**config.mk**
```make
export PLATFORM = ihp-sg13g2
export DESIGN_NAME = mj32_control_fsm_flat
export DESIGN_NICKNAME = d
export VERILOG_FILES = /design/src/rtl/mj32_control_fsm_if.sv /design/src/rtl/mj32_control_fsm.sv /design/src/flat_wrapper.sv
export SDC_FILE = /design/constraint.sdc
export NUM_CORES = 1
export LEC_CHECK = 0
export ABC_AREA = 1
export BUFFER_PORTS_ARGS = -buffer_cell sg13g2_buf_4
export CELL_PAD_IN_SITES_DETAIL_PLACEMENT = 0
export CELL_PAD_IN_SITES_GLOBAL_PLACEMENT = 1
export CORE_AREA = 20 20 118 121
export DETAILED_ROUTE_END_ITERATION = 6
export DIE_AREA = 0 0 138 141
export PLACE_DENSITY_LB_ADDON = 0.1
export REMOVE_ABC_BUFFERS = 1
export SKIP_CTS_REPAIR_TIMING = 1
export SLEW_MARGIN = 30
export SYNTH_ARGS = -nofsm -noshare
export SYNTH_HDL_FRONTEND = slang
export SYNTH_SLANG_ARGS = --single-unit
```
**constraint.sdc**
```tcl
create_clock -name clk -period 2.7 [get_ports clk]
set_input_delay 0.27 -clock clk [delete_from_list [all_inputs] [get_ports clk]]
set_output_delay 0.27 -clock clk [all_outputs]
set_load 0.02 [all_outputs]
```
**src/rtl/mj32_control_fsm_if.sv**
```systemverilog
// rtl/mj32_control_fsm_if.sv - MJ32 control sequencer handshake/strobe bundle
interface mj32_control_fsm_if #(
    parameter int RET_W = 32
);
    logic             imem_req;
    logic             imem_ack;
    logic             ir_load;
    logic             register_type;
    logic             immediate_type;
    logic             load_type;
    logic             store_type;
    logic             branch_type;
    logic             call_type;
    logic             load_immediate_type;
    logic             jump_type;
    logic             branch_taken;
    logic             alu_en;
    logic             dmem_req;
    logic             dmem_we;
    logic             dmem_ack;
    logic             reg_we;
    logic             pc_we;
    logic [1:0]       pc_sel;
    logic             trap;
    logic [2:0]       state;
    logic [RET_W-1:0] retired_count;

    modport master (
        output imem_req, ir_load, alu_en, dmem_req, dmem_we, reg_we, pc_we,
               pc_sel, trap, state, retired_count,
        input  imem_ack, dmem_ack, branch_taken,
               register_type, immediate_type, load_type, store_type,
               branch_type, call_type, load_immediate_type, jump_type
    );

    modport slave (
        input  imem_req, ir_load, alu_en, dmem_req, dmem_we, reg_we, pc_we,
               pc_sel, trap, state, retired_count,
        output imem_ack, dmem_ack, branch_taken,
               register_type, immediate_type, load_type, store_type,
               branch_type, call_type, load_immediate_type, jump_type
    );
endinterface

```
**src/rtl/mj32_control_fsm.sv**
```systemverilog
// rtl/mj32_control_fsm.sv - MJ32 multi-cycle control sequencer
module mj32_control_fsm #(
    parameter int MEM_TIMEOUT = 15,
    parameter int RET_W       = 32
) (
    input  logic                   clk,
    input  logic                   rst,
    mj32_control_fsm_if.master     bus
);
    typedef enum logic [2:0] {
        S_IDLE      = 3'd0,
        S_FETCH     = 3'd1,
        S_DECODE    = 3'd2,
        S_EXECUTE   = 3'd3,
        S_MEMORY    = 3'd4,
        S_WRITEBACK = 3'd5,
        S_TRAP      = 3'd7
    } state_e;

    localparam int C_REG  = 7;
    localparam int C_IMM  = 6;
    localparam int C_LD   = 5;
    localparam int C_ST   = 4;
    localparam int C_BR   = 3;
    localparam int C_CALL = 2;
    localparam int C_LI   = 1;
    localparam int C_JMP  = 0;

    localparam logic [7:0] TMO = 8'(MEM_TIMEOUT);

    state_e           state_q, state_d;
    logic [7:0]       cnt_q, cnt_d;
    logic [7:0]       cls_q, cls_d;
    logic             taken_q, taken_d;
    logic [RET_W-1:0] ret_q, ret_d;

    logic [7:0] flags;
    logic       flags_one;
    logic [7:0] cnt_inc;

    logic       imem_req, ir_load, alu_en, dmem_req, dmem_we;
    logic       reg_we, pc_we, trap;
    logic [1:0] pc_sel;

    assign flags = {bus.register_type, bus.immediate_type, bus.load_type,
                    bus.store_type, bus.branch_type, bus.call_type,
                    bus.load_immediate_type, bus.jump_type};
    assign flags_one = (flags != 8'd0) && ((flags & (flags - 8'd1)) == 8'd0);
    // Saturating wait count; reaching TMO without ack means the memory hung.
    assign cnt_inc = (cnt_q >= TMO) ? TMO : cnt_q + 8'd1;

    always_ff @(posedge clk or posedge rst) begin
        if (rst) begin
            state_q <= S_IDLE;
            cnt_q   <= 8'd0;
            cls_q   <= 8'd0;
            taken_q <= 1'b0;
            ret_q   <= '0;
        end else begin
            state_q <= state_d;
            cnt_q   <= cnt_d;
            cls_q   <= cls_d;
            taken_q <= taken_d;
            ret_q   <= ret_d;
        end
    end

    always_comb begin
        state_d  = state_q;
        cnt_d    = 8'd0;
        cls_d    = cls_q;
        taken_d  = taken_q;
        ret_d    = ret_q;
        imem_req = 1'b0;
        ir_load  = 1'b0;
        alu_en   = 1'b0;
        dmem_req = 1'b0;
        dmem_we  = 1'b0;
        reg_we   = 1'b0;
        pc_we    = 1'b0;
        pc_sel   = 2'b00;
        trap     = 1'b0;
        case (state_q)
            S_IDLE: state_d = S_FETCH;
            S_FETCH: begin
                imem_req = 1'b1;
                if (bus.imem_ack) begin
                    ir_load = 1'b1;
                    state_d = S_DECODE;
                end else begin
                    cnt_d = cnt_inc;
                    if (cnt_inc >= TMO) state_d = S_TRAP;
                end
            end
            S_DECODE: begin
                cls_d   = flags;
                state_d = flags_one ? S_EXECUTE : S_TRAP;
            end
            S_EXECUTE: begin
                alu_en  = 1'b1;
                taken_d = bus.branch_taken;
                state_d = (cls_q[C_LD] || cls_q[C_ST]) ? S_MEMORY : S_WRITEBACK;
            end
            S_MEMORY: begin
                dmem_req = 1'b1;
                dmem_we  = cls_q[C_ST];
                if (bus.dmem_ack) begin
                    state_d = S_WRITEBACK;
                end else begin
                    cnt_d = cnt_inc;
                    if (cnt_inc >= TMO) state_d = S_TRAP;
                end
            end
            S_WRITEBACK: begin
                pc_we  = 1'b1;
                reg_we = cls_q[C_REG] | cls_q[C_IMM] | cls_q[C_LD] |
                         cls_q[C_LI]  | cls_q[C_CALL] | cls_q[C_JMP];
                if (cls_q[C_JMP])                pc_sel = 2'b10;
                else if (cls_q[C_CALL])          pc_sel = 2'b11;
                else if (cls_q[C_BR] && taken_q) pc_sel = 2'b01;
                ret_d   = ret_q + 1'b1;
                state_d = S_FETCH;
            end
            S_TRAP: begin
                trap    = 1'b1;
                state_d = S_TRAP;
            end
            default: state_d = S_TRAP;
        endcase
    end

    assign bus.imem_req      = imem_req;
    assign bus.ir_load       = ir_load;
    assign bus.alu_en        = alu_en;
    assign bus.dmem_req      = dmem_req;
    assign bus.dmem_we       = dmem_we;
    assign bus.reg_we        = reg_we;
    assign bus.pc_we         = pc_we;
    assign bus.pc_sel        = pc_sel;
    assign bus.trap          = trap;
    assign bus.state         = state_q;
    assign bus.retired_count = ret_q;
endmodule

```
**src/flat_wrapper.sv**
```systemverilog
// flat-port wrapper written by rule: the top's interface ports become plain ports
module mj32_control_fsm_flat 
#(
    parameter int MEM_TIMEOUT = 15,
    parameter int RET_W       = 32
)
  (clk, rst, bus_imem_req, bus_ir_load, bus_alu_en, bus_dmem_req, bus_dmem_we, bus_reg_we, bus_pc_we, bus_pc_sel, bus_trap, bus_state, bus_retired_count, bus_imem_ack, bus_dmem_ack, bus_branch_taken, bus_register_type, bus_immediate_type, bus_load_type, bus_store_type, bus_branch_type, bus_call_type, bus_load_immediate_type, bus_jump_type);
  mj32_control_fsm_if #(.RET_W(RET_W)) bus_i ();
  input  logic clk;
  input  logic rst;
  output wire logic [$bits(bus_i.imem_req)-1:0] bus_imem_req;
  output wire logic [$bits(bus_i.ir_load)-1:0] bus_ir_load;
  output wire logic [$bits(bus_i.alu_en)-1:0] bus_alu_en;
  output wire logic [$bits(bus_i.dmem_req)-1:0] bus_dmem_req;
  output wire logic [$bits(bus_i.dmem_we)-1:0] bus_dmem_we;
  output wire logic [$bits(bus_i.reg_we)-1:0] bus_reg_we;
  output wire logic [$bits(bus_i.pc_we)-1:0] bus_pc_we;
  output wire logic [$bits(bus_i.pc_sel)-1:0] bus_pc_sel;
  output wire logic [$bits(bus_i.trap)-1:0] bus_trap;
  output wire logic [$bits(bus_i.state)-1:0] bus_state;
  output wire logic [$bits(bus_i.retired_count)-1:0] bus_retired_count;
  input wire logic [$bits(bus_i.imem_ack)-1:0] bus_imem_ack;
  input wire logic [$bits(bus_i.dmem_ack)-1:0] bus_dmem_ack;
  input wire logic [$bits(bus_i.branch_taken)-1:0] bus_branch_taken;
  input wire logic [$bits(bus_i.register_type)-1:0] bus_register_type;
  input wire logic [$bits(bus_i.immediate_type)-1:0] bus_immediate_type;
  input wire logic [$bits(bus_i.load_type)-1:0] bus_load_type;
  input wire logic [$bits(bus_i.store_type)-1:0] bus_store_type;
  input wire logic [$bits(bus_i.branch_type)-1:0] bus_branch_type;
  input wire logic [$bits(bus_i.call_type)-1:0] bus_call_type;
  input wire logic [$bits(bus_i.load_immediate_type)-1:0] bus_load_immediate_type;
  input wire logic [$bits(bus_i.jump_type)-1:0] bus_jump_type;
  assign bus_imem_req = bus_i.imem_req;
  assign bus_ir_load = bus_i.ir_load;
  assign bus_alu_en = bus_i.alu_en;
  assign bus_dmem_req = bus_i.dmem_req;
  assign bus_dmem_we = bus_i.dmem_we;
  assign bus_reg_we = bus_i.reg_we;
  assign bus_pc_we = bus_i.pc_we;
  assign bus_pc_sel = bus_i.pc_sel;
  assign bus_trap = bus_i.trap;
  assign bus_state = bus_i.state;
  assign bus_retired_count = bus_i.retired_count;
  assign bus_i.imem_ack = bus_imem_ack;
  assign bus_i.dmem_ack = bus_dmem_ack;
  assign bus_i.branch_taken = bus_branch_taken;
  assign bus_i.register_type = bus_register_type;
  assign bus_i.immediate_type = bus_immediate_type;
  assign bus_i.load_type = bus_load_type;
  assign bus_i.store_type = bus_store_type;
  assign bus_i.branch_type = bus_branch_type;
  assign bus_i.call_type = bus_call_type;
  assign bus_i.load_immediate_type = bus_load_immediate_type;
  assign bus_i.jump_type = bus_jump_type;
  mj32_control_fsm #(.MEM_TIMEOUT(MEM_TIMEOUT), .RET_W(RET_W)) u_core (.clk(clk), .rst(rst), .bus(bus_i));
endmodule
```
==> impl_metrics.json, run 1 <==
{
  "cts_buffer_depth": 2,
  "fin_crit_sh_pct": 55.85,
  "placed_cells": 317,
  "avgSynthCellArea_sq_um": 16.57,
  "worstReg2RegStart": "u_core.bus.state[0]",
  "grt.overflow.total": 0,
  "syn2layout_area_growth_pct": 23.80,
  "setup-tns-final_ns": 0,
  "htree_num_levels": 3,
  "cp_top_family": "simple AND/OR/NAND/NOR gates",
  "grt-busiest-layer": "Metal2",
  "drv_fanout": 0,
  "max_freq_ghz": 0.6631,
  "worstSetupPathType": "reg -> reg",
  "dpl.hpwl_mm": 6.148,
  "cts.clk_slew.worst_paths_ns": 0.05,
  "grtUsagemetal3_pct": 8.395,
  "synth.area.top_cells": "dfrbpq_1 56%, xnor2_1 6.2%, nor2_1 5.2%",
  "status": "complete, no violations",
  "ys_ff_latch": 48,
  "crit_path_end_kind": "flop",
  "multi_input_area_sq_um": 1647,
  "maxCapViolations": 0,
  "top_level_ports": 58,
  "worstPathCellList": "inv_1, nor3_2, nand2_2, nor3_2, nand2_2, nor2_2, nand4_1, xnor2_1",
  "grt_start_max_net_pins": 9,
  "place_congestion": 0.5344,
  "crit_fanout": 8,
  "placed_area_sq_um": 5079,
  "firstDrtPassIters": 4,
  "grt_usage_pct": 5.671,
  "num_vias": 1832,
  "cp.required_ns": 2.81,
  "period_needed_ns": 1.508,
  "grt_pass1_vias": 1917,
  "finalClockSkew_ns": 0.004447,
  "start_kind": "flop",
  "rows": 26,
  "slew_headroom_pct": 88.56,
  "synth-warning-count": 1,
  "dieArea_sq_um": 19460,
  "wl_per_cell_microns": 23.44,
  "yosys.area.top_type": "dfrbpq_1",
  "setup_viol": 0,
  "min_from": "bus_store_type",
  "powerDensity_nw_per_um2": 237.8,
  "seq_area_sq_um": 2351,
  "antenna_found_initial": 0,
  "vias_per_cell": 5.620,
  "yosysUniqueCellTypes": 22,
  "grtUsagemetal4_pct": 0,
  "numClockSinks": 48,
  "initial_core_util_pct": 43.94,
  "fillerInstances": 558,
  "n_antenna_cell": 0,
  "wirelength_mm": 7.643,
  "drt_iter0_drc": 75,
  "io_buffers": 57,
  "drive_gt1_share_pct": 23.31,
  "worst-path-buf-inv": 1,
  "leakage_nw": 300.5,
  "nWellTaps": 0,
  "hold_class": "in -> reg",
  "clock_latency_ns": 0.23,
  "antenna_left": 0,
  "rsz0062_at_grt": "false",
  "stdcell_count": 326,
  "grt_pass1_wl_mm": 12.09,
  "drc": 0,
  "ys_seq_area_share_pct": 55.89,
  "yosys_most_used_dff": "dfrbpq_1",
  "gr-usage-metal2_pct": 15.22,
  "clock-root-buffer": "buf_4",
  "crit_slowest_cell": "nor3_2",
  "chipWidth_microns": 138,
  "worstMarginPinSlew_ns": 0.2869,
  "cts_tree": "built",
  "netlist_area_sq_um": 4208,
  "design_area_sq_um": 5209,
  "report.final.slew_viol_count": 0,
  "cp-startpoint": "u_core.bus.state[0]",
  "numCtsBuffers": 9,
  "core_area_sq_um": 9576,
  "die_h_microns": 141,
  "synth_top_area_share_pct": 55.89,
  "finalHoldViolCount": 0,
  "critical_path_arrival_ns": 1.62,
  "max-vdd-ir-drop_mv": 1.844,
  "syn_inst": 254,
  "cpPeakStageDelay_ns": 0.25,
  "nets": 341
}
-- placed cells by master, fill, tap and decap left out, drive strengths merged, types with 8 or more instances in the layout --
master / instances
xnor2: 18
nor2b: 8
nor3: 9
nor2: 33
o21ai: 12
a21oi: 13
inv: 34
nand2: 30
nand3: 19
buf: 75
dfrbpq: 48
-- routing by layer --
| metal | wire [microns] | up-vias | share of wire [%] |
|---|---|---|---|
| Metal4 | 97 | 0 | 1.3 |
| Metal3 | 3366 | 17 | 44 |
| Metal2 | 4180 | 811 | 55 |
| Metal1 | - | 1004 | - |
| Metal5 | 0 | - | 0 |
-- flip-flops by register name (all words and copies together) (netlist names) --
signal                    count
u_core.bus.retired_count     32
u_core.bus.state              3
u_core.cls_q                  8
u_core.cnt_q                  4
u_core.taken_q                1
-- logic make-up (layout without fill, tap and decap cells) --
kind of cell / after synthesis / after routing / share of synthesized area [%]
DFF: 48 / 48 / 55.89
AOI/OAI and AO/OA: 28 / 28 / 6.164
buffers and inverters: 37 / 109 / 4.959
xor gates and xnor gates: 24 / 24 / 8.280
and+or+nand+nor: 114 / 114 / 23.42
muxes: 3 / 3 / 1.294
-- cells in the mapped netlist, types with 5 or more instances --
| library cell | count |
|---|---|
| a21oi_1 | 13 |
| dfrbpq_1 | 48 |
| inv_1 | 33 |
| nand2_1 | 28 |
| nand3_1 | 19 |
| nand4_1 | 7 |
| nor2_1 | 30 |
| nor2b_1 | 8 |
| nor3_1 | 5 |
| o21ai_1 | 12 |
| xnor2_1 | 18 |
| xor2_1 | 6 |
-- stage by stage --
| step | power, mW | hold WS [ns] | util [%] | worst slack, ns |
|---|---|---|---|---|
| floorplan | 0.9672 | 0.2657 | - | 1.170 |
| global route | 1.275 | 0.2050 | 54.40 | 0.9932 |
| detailed placement | 0.9833 | 0.2816 | 53.03 | 1.214 |
| finish | 1.239 | 0.2297 | 54.40 | 1.192 |
| global placement | 0.9833 | 0.2768 | 53.03 | 1.292 |
| CTS | 1.248 | 0.2236 | 54.40 | 1.134 |
-- worst paths after layout --
| path | to | slack, ns | cells past startpoint |
|---|---|---|---|
| setup / recovery | u_core.bus.retired_count[22] | 1.19 | 8 |
| hold / removal | u_core.cls_q[4] | 0.23 | 3 |
| setup reg to reg | u_core.bus.retired_count[22] | 1.19 | 8 |
| hold reg to reg | u_core.cls_q[1] | 0.29 | 2 |
| max in group asynchronous | u_core.bus.retired_count[3] | 1.71 | 5 |
| min in group asynchronous | u_core.bus.retired_count[30] | 0.47 | 3 |
-- where the power goes --
| group | total (mW) | switching (mW) | internal, mW |
|---|---|---|---|
| clock | 0.268 | 0.145 | 0.122 |
| combinational | 0.0284 | 0.0158 | 0.0126 |
| sequential | 0.942 | 0.000643 | 0.941 |
| total | 1.24 | 0.162 | 1.08 |
-- tightest hold or removal path, cell delays in order --
cell	delay, ns
buf_4	0.06
inv_1	0.04
o21ai_1	0.06
-- area by class of cell --
| type | instances | area share [%] |
|---|---|---|
| sequential | 48 | 45.14 |
| multi-input combinational | 169 | 31.63 |
| timing repair buffer | 66 | 17.14 |
| inverter | 34 | 3.588 |
| clock buffer | 9 | 2.508 |
No activity file was read; power rests on OpenSTA's default activity.
==> run 2, diff against run 1 <==
--- a/config.mk
+++ b/config.mk
@@ -9,9 +9,9 @@
 export BUFFER_PORTS_ARGS = -buffer_cell sg13g2_buf_4
 export CELL_PAD_IN_SITES_DETAIL_PLACEMENT = 0
 export CELL_PAD_IN_SITES_GLOBAL_PLACEMENT = 1
-export CORE_AREA = 20 20 118 121
+export CORE_AREA = 20 20 127 130
 export DETAILED_ROUTE_END_ITERATION = 6
-export DIE_AREA = 0 0 138 141
+export DIE_AREA = 0 0 147 150
 export PLACE_DENSITY_LB_ADDON = 0.1
 export REMOVE_ABC_BUFFERS = 1
 export SKIP_CTS_REPAIR_TIMING = 1
==> constraint.sdc (replaced) <==
create_clock -name clk -period 1.3 [get_ports clk]
set_input_delay 0.13 -clock clk [delete_from_list [all_inputs] [get_ports clk]]
set_output_delay 0.13 -clock clk [all_outputs]
set_load 0.02 [all_outputs]
==> run 2 against run 1 <==
First-iteration DRC count is 20% lower. Via count is 4.5% higher. Clock power is 110% higher. Sequential power is 110% higher. Clock skew hardly changed. Critical endpoint is now u_core.bus.retired_count[17]. Global-route usage is 0.40 points lower. Core utilization is 5.0 points lower.
==> impl_metrics.json, run 2 (synthesized netlist as in run 1, its figures left out) <==
{
  "clock-root-buffer": "buf_4",
  "leakage_nw": 388.0,
  "min_to": "u_core.cls_q[2]",
  "setup_viol": 0,
  "crit_fanout": 4,
  "place_congestion": 0.5122,
  "largest_reg_flops": 32,
  "vias_per_cell": 5.275,
  "drv_fanout": 0,
  "numClockSinks": 48,
  "fin_total_pwr_mw": 2.586,
  "final.setup.worst_slack_ns": 0.1022,
  "start_kind": "flop",
  "finalClockSkew_ns": 0.004732,
  "grt.overflow.total": 0,
  "n_antenna_cell": 0,
  "fin_crit_sh_pct": 92.14,
  "pre_cts_slack_ns": 0.03480,
  "r2r_cells": 7,
  "clock_latency_ns": 0.23,
  "fillerInstances": 676,
  "slew_headroom_pct": 90.82,
  "final_common_cell": "buf_4",
  "swShare_pct": 13.31,
  "drc": 0,
  "cts.clk_slew.worst_paths_ns": 0.05,
  "min_from": "bus_call_type",
  "core_area_sq_um": 11280,
  "chipWidth_microns": 147,
  "worstSetupPathType": "reg -> reg",
  "crit_cells": 7,
  "io_buffers": 57,
  "dieArea_sq_um": 22050,
  "setup-tns-final_ns": 0,
  "reg2reg_slack_ns": 0.10,
  "grt_pass1_vias": 2083,
  "hold_class": "in -> reg",
  "maxCapViolations": 0,
  "cpPeakStageDelay_ns": 0.20,
  "stdcell_count": 363,
  "min_path_cells": 3,
  "antenna_found_initial": 0,
  "cts_tree": "built",
  "grt-busiest-layer": "Metal2",
  "gr-usage-metal2_pct": 13.29,
  "nets": 378,
  "layout_common_cells": "68 x buf_4, 45 x dfrbpq_1, 39 x buf_1, 32 x inv_1",
  "die_h_microns": 150,
  "grt_start_max_net_pins": 9,
  "period_needed_ns": 1.198,
  "max_freq_ghz": 0.8349,
  "powerDensity_nw_per_um2": 464.2,
  "worst-path-buf-inv": 1,
  "status": "complete, no violations",
  "antenna_left": 0,
  "grtUsagemetal3_pct": 8.428,
  "p_int_mw": 2.241,
  "top_level_ports": 58,
  "worstPathCellList": "buf_1, nand4_1, nor2_2, nand2_2, nor4_2, nand3_1, xnor2_1",
  "pwr-share-comb_pct": 2.6,
  "htree_num_levels": 3,
  "worstReg2RegStart": "u_core.bus.retired_count[5]",
  "cp.required_ns": 1.42,
  "cp_top_family": "simple AND/OR/NAND/NOR gates",
  "seqPwrFrac_pct": 75.7,
  "grt_pass1_wl_mm": 12.87,
  "placed_cells": 345,
  "wirelength_mm": 8.059,
  "rows": 28,
  "grtUsagemetal4_pct": 0,
  "drive_gt1_share_pct": 26.45,
  "dpl.hpwl_mm": 6.507,
  "report.final.slew_viol_count": 0,
  "max-vdd-ir-drop_mv": 8.807,
  "p_clk_share_pct": 21.8,
  "worstMarginPinSlew_ns": 0.2302,
  "critical_path_arrival_ns": 1.31,
  "initial_core_util_pct": 37.31,
  "p_sw_mw": 0.3440,
  "drt_iter0_drc": 60,
  "syn2layout_area_growth_pct": 32.38,
  "crit_path_end_kind": "flop",
  "firstDrtPassIters": 4,
  "num_vias": 1915,
  "r2r-end": "u_core.bus.retired_count[17]",
  "numCtsBuffers": 9,
  "finalHoldViolCount": 0,
  "cts_buffer_depth": 2,
  "crit_slowest_cell": "nand4_1",
  "rsz0062_at_grt": "true",
  "wl_per_cell_microns": 22.20,
  "grt_usage_pct": 5.268,
  "nWellTaps": 0
}
[run 2: changes by cell type in the layout (fill, tap and decap cells not counted), sizes merged]
cell,previous run,this run
buf,75,112
[run 2: how the worst max path moves through the flow]
stage	from	end	slack [ns]
floorplan	u_core.bus.state[0]	u_core.bus.retired_count[22]	-0.23
global placement	u_core.bus.retired_count[6]	u_core.bus.retired_count[17]	0.05
detailed placement	u_core.bus.state[2]	u_core.bus.retired_count[8]	0.03
CTS	u_core.bus.state[2]	bus_pc_sel[0]	-0.15
global route	u_core.bus.retired_count[2]	u_core.bus.retired_count[27]	-0.02
finish	u_core.bus.retired_count[5]	u_core.bus.retired_count[17]	0.10
[run 2: layout make-up]
type                       instances  area, sq um  area share (%)
clock buffer                       9        130.6           2.345
sequential                        48         2357           42.31
timing repair buffer             103         1199           21.53
inverter                          34        188.7           3.388
multi-input combinational        169         1695           30.42
[run 2: layer usage]
| layer | wire [microns] | vias up | share of wire (%) |
|---|---|---|---|
| Metal1 | - | 1080 | - |
| Metal2 | 4379 | 831 | 54 |
| Metal3 | 3670 | 4 | 46 |
| Metal4 | 9 | 0 | 0.11 |
| Metal5 | 0 | - | 0 |
[run 2: stage by stage]
stage	utilization (%)	hold WS, ns	cell area [sq um]
2_1_floorplan	-	0.2441	4186
5_1_grt	49.39	0.07307	5570
6_report	49.39	0.09175	5570
3_3_place_gp	47.07	0.2781	5309
3_5_place_dp	47.07	0.2812	5309
4_1_cts	48.23	0.07718	5440
[run 2: power groups by stage]
stage	registers [mW]	logic (mW)	clock network (mW)
after floorplan	1.98	0.0257	0
after global placement	1.98	0.0670	0
after detailed placement	1.98	0.0671	0
after CTS	1.96	0.0675	0.585
after global routing	1.95	0.0729	0.629
final	1.96	0.0661	0.563
[run 2: worst min-delay path, stage by stage]
cell and delay (ns):
buf_4 0.06, nor2_1 0.06, a21oi_1 0.03
==> run 3, diff against run 2 <==
--- a/config.mk
+++ b/config.mk
@@ -5,13 +5,12 @@
 export SDC_FILE = /design/constraint.sdc
 export NUM_CORES = 1
 export LEC_CHECK = 0
-export ABC_AREA = 1
 export BUFFER_PORTS_ARGS = -buffer_cell sg13g2_buf_4
 export CELL_PAD_IN_SITES_DETAIL_PLACEMENT = 0
 export CELL_PAD_IN_SITES_GLOBAL_PLACEMENT = 1
-export CORE_AREA = 20 20 127 130
+export CORE_AREA = 20 20 123 126
 export DETAILED_ROUTE_END_ITERATION = 6
-export DIE_AREA = 0 0 147 150
+export DIE_AREA = 0 0 143 146
 export PLACE_DENSITY_LB_ADDON = 0.1
 export REMOVE_ABC_BUFFERS = 1
 export SKIP_CTS_REPAIR_TIMING = 1
==> run 3 against run 2 <==
Synthesized cell count shrank 20%. Worst hold slack gained 0.00059 ns. Sequential power grew 27%.
==> impl_metrics.json, run 3 <==
{
  "layout_common_cells": "67 x buf_4, 47 x dfrbpq_1, 32 x buf_1, 26 x xnor2_1, 16 x nand2_1",
  "initial_core_util_pct": 38.59,
  "clock-root-buffer": "buf_4",
  "r2r_cells": 6,
  "cpPeakStageDelay_ns": 0.22,
  "timing.hold.ws_ns": 0.09234,
  "drive_gt1_share_pct": 24.92,
  "antenna_left": 0,
  "fin_total_pwr_mw": 4.071,
  "report.final.slew_viol_count": 0,
  "place_congestion": 0.5103,
  "num_vias": 1661,
  "slew_headroom_pct": 87.36,
  "period_needed_ns": 1.194,
  "crit_path_end_kind": "flop",
  "worstMarginPinSlew_ns": 0.3169,
  "chipWidth_microns": 143,
  "drc": 0,
  "wirelength_mm": 7.507,
  "cts_buffer_depth": 2,
  "core_area_sq_um": 10480,
  "cts.clk_slew.worst_paths_ns": 0.05,
  "ys_ff_latch": 48,
  "synth.area.top_cells": "dfrbpq_1 58%, xnor2_1 9.3%, mux2_1 4.5%",
  "yosysUniqueCellTypes": 26,
  "synth_comb_area_leader": "simple AND/OR/NAND/NOR gates",
  "hold_class": "in -> reg",
  "leakage_nw": 354.9,
  "dieArea_sq_um": 20880,
  "clock_latency_ns": 0.23,
  "finalHoldViolCount": 0,
  "pre_cts_slack_ns": 0.04194,
  "grt_start_max_net_pins": 9,
  "die_h_microns": 146,
  "powerDensity_nw_per_um2": 776.1,
  "numClockSinks": 48,
  "syn_inst": 204,
  "max_freq_ghz": 0.8374,
  "final.setup.worst_slack_ns": 0.1059,
  "synth-warning-count": 1,
  "avgSynthCellArea_sq_um": 19.83,
  "status": "complete, no violations",
  "n_antenna_cell": 0,
  "dpl.hpwl_mm": 6.040,
  "maxCapViolations": 0,
  "top_level_ports": 58,
  "crit_slowest_cell": "nor4_2",
  "drt_iter0_drc": 77,
  "syn2layout_area_growth_pct": 29.64,
  "numCtsBuffers": 9,
  "drv_fanout": 0,
  "htree_num_levels": 3,
  "final_common_cell": "buf_4",
  "muxShareOfSynthArea_pct": 4.484,
  "setup_viol": 0,
  "io_buffers": 57,
  "rsz0062_at_grt": "false",
  "cp.required_ns": 1.41,
  "firstDrtPassIters": 4,
  "nWellTaps": 0,
  "grt_usage_pct": 5.249,
  "yosys.area.top_type": "dfrbpq_1",
  "worst-path-buf-inv": 1,
  "ys_seq_area_share_pct": 58.12,
  "start_kind": "flop",
  "synthTopCellsByCount": "48 x dfrbpq_1, 26 x xnor2_1, 17 x nand2_1, 13 x nor2_1, 10 x mux2_1",
  "cpMostUsedCell": "nor4_2",
  "antenna_found_initial": 0,
  "yosys.area_share.xor_xnor_pct": 12.20,
  "grt.overflow.total": 0,
  "max-vdd-ir-drop_mv": 4.747,
  "synth_top_area_share_pct": 58.12,
  "crit_fanout": 8,
  "crit_cells": 6,
  "grt_pass1_wl_mm": 11.92,
  "fillerInstances": 626,
  "yosys_most_used_dff": "dfrbpq_1",
  "vias_per_cell": 5.518,
  "nets": 316,
  "synth_most_common_cell": "dfrbpq_1",
  "finalClockSkew_ns": 0.006735,
  "worstSetupPathType": "reg -> reg",
  "synth-compound-area-share_pct": 3.900,
  "grt_pass1_vias": 1754,
  "min_path_cells": 2,
  "netlist_area_sq_um": 4046,
  "cp_top_family": "simple AND/OR/NAND/NOR gates",
  "critical_path_arrival_ns": 1.30,
  "worstPathCellList": "nand4_1, nor4_2, nand3_1, buf_4, nor4_2, xor2_1",
  "fin_crit_sh_pct": 91.86,
  "synth-simple-area-share_pct": 19.10,
  "largest_reg_flops": 32,
  "wl_per_cell_microns": 24.94,
  "cts_tree": "built",
  "rows": 27
}
[run 3: changes by cell type after synthesis, sizes merged, moves of 3 or more]
cell,delta
inv,-25
a21oi,-4
nand2,-13
nand3,-11
nor2,-20
xnor2,+8
or2,+3
and3,+5
nor2b,-7
and2,+3
o21ai,-6
mux2,+7
[run 3: cells by family after synthesis]
group,after synthesis
xor+xnor,34
flops,48
buf+inv,13
compound gates,17
mux,10
simple gates,82
[run 3: worst register-to-register path: cells and delay by family (launching register included)]
kind / cells / stage delay, ns
XOR/XNOR: 1 / 0.12
buffers and inverters: 1 / 0.12
flip-flops: 1 / 0.19
AND/OR/NAND/NOR: 4 / 0.65
[run 3: final timing paths]
check / start / to / slack (ns)
max reg2reg: u_core.bus.retired_count[10] / u_core.bus.retired_count[26] / 0.11
max in group asynchronous: rst / u_core.cls_q[0] / 0.68
min reg2reg: u_core.bus.retired_count[31] / u_core.bus.retired_count[31] / 0.29
min: bus_load_immediate_type / u_core.cls_q[1] / 0.09
min in group asynchronous: rst / u_core.bus.retired_count[24] / 0.27
max: u_core.bus.retired_count[10] / u_core.bus.retired_count[26] / 0.11
[run 3: through the flow]
step                      instances  instance area, sq um  TNS (ns)  util (%)
after floorplan                 200                  4006    -3.225         -
after CTS                       299                  5209         0     49.69
final                           301                  5245         0     50.03
after global routing            301                  5245         0     50.03
after detailed placement        290                  5079         0     48.44
after global placement          290                  5079         0     48.44
[run 3: final cells by class]
class | instances | area [sq um] | share of cell area [%]
Inverter | 9 | 48.99 | 0.9339
Sequential cell | 48 | 2353 | 44.86
Clock buffer | 9 | 130.6 | 2.490
Multi-Input combinational cell | 143 | 1620 | 30.89
Timing Repair Buffer | 92 | 1092 | 20.82
[run 3: metal layers]
layer | wire [microns] | part of all wire [%] | global-route usage, %
Metal5 | 0 | 0 | 0
Metal4 | 60 | 0.80 | 0
Metal3 | 3300 | 44 | 8.057
Metal2 | 4146 | 55 | 13.48
[run 3: report_power, final]
part	internal (mW)	total (mW)	switching, mW
Combinational	0.510	1.03	0.525
Clock	0.254	0.559	0.304
Sequential	2.38	2.48	0.0976
Total	3.14	4.07	0.926
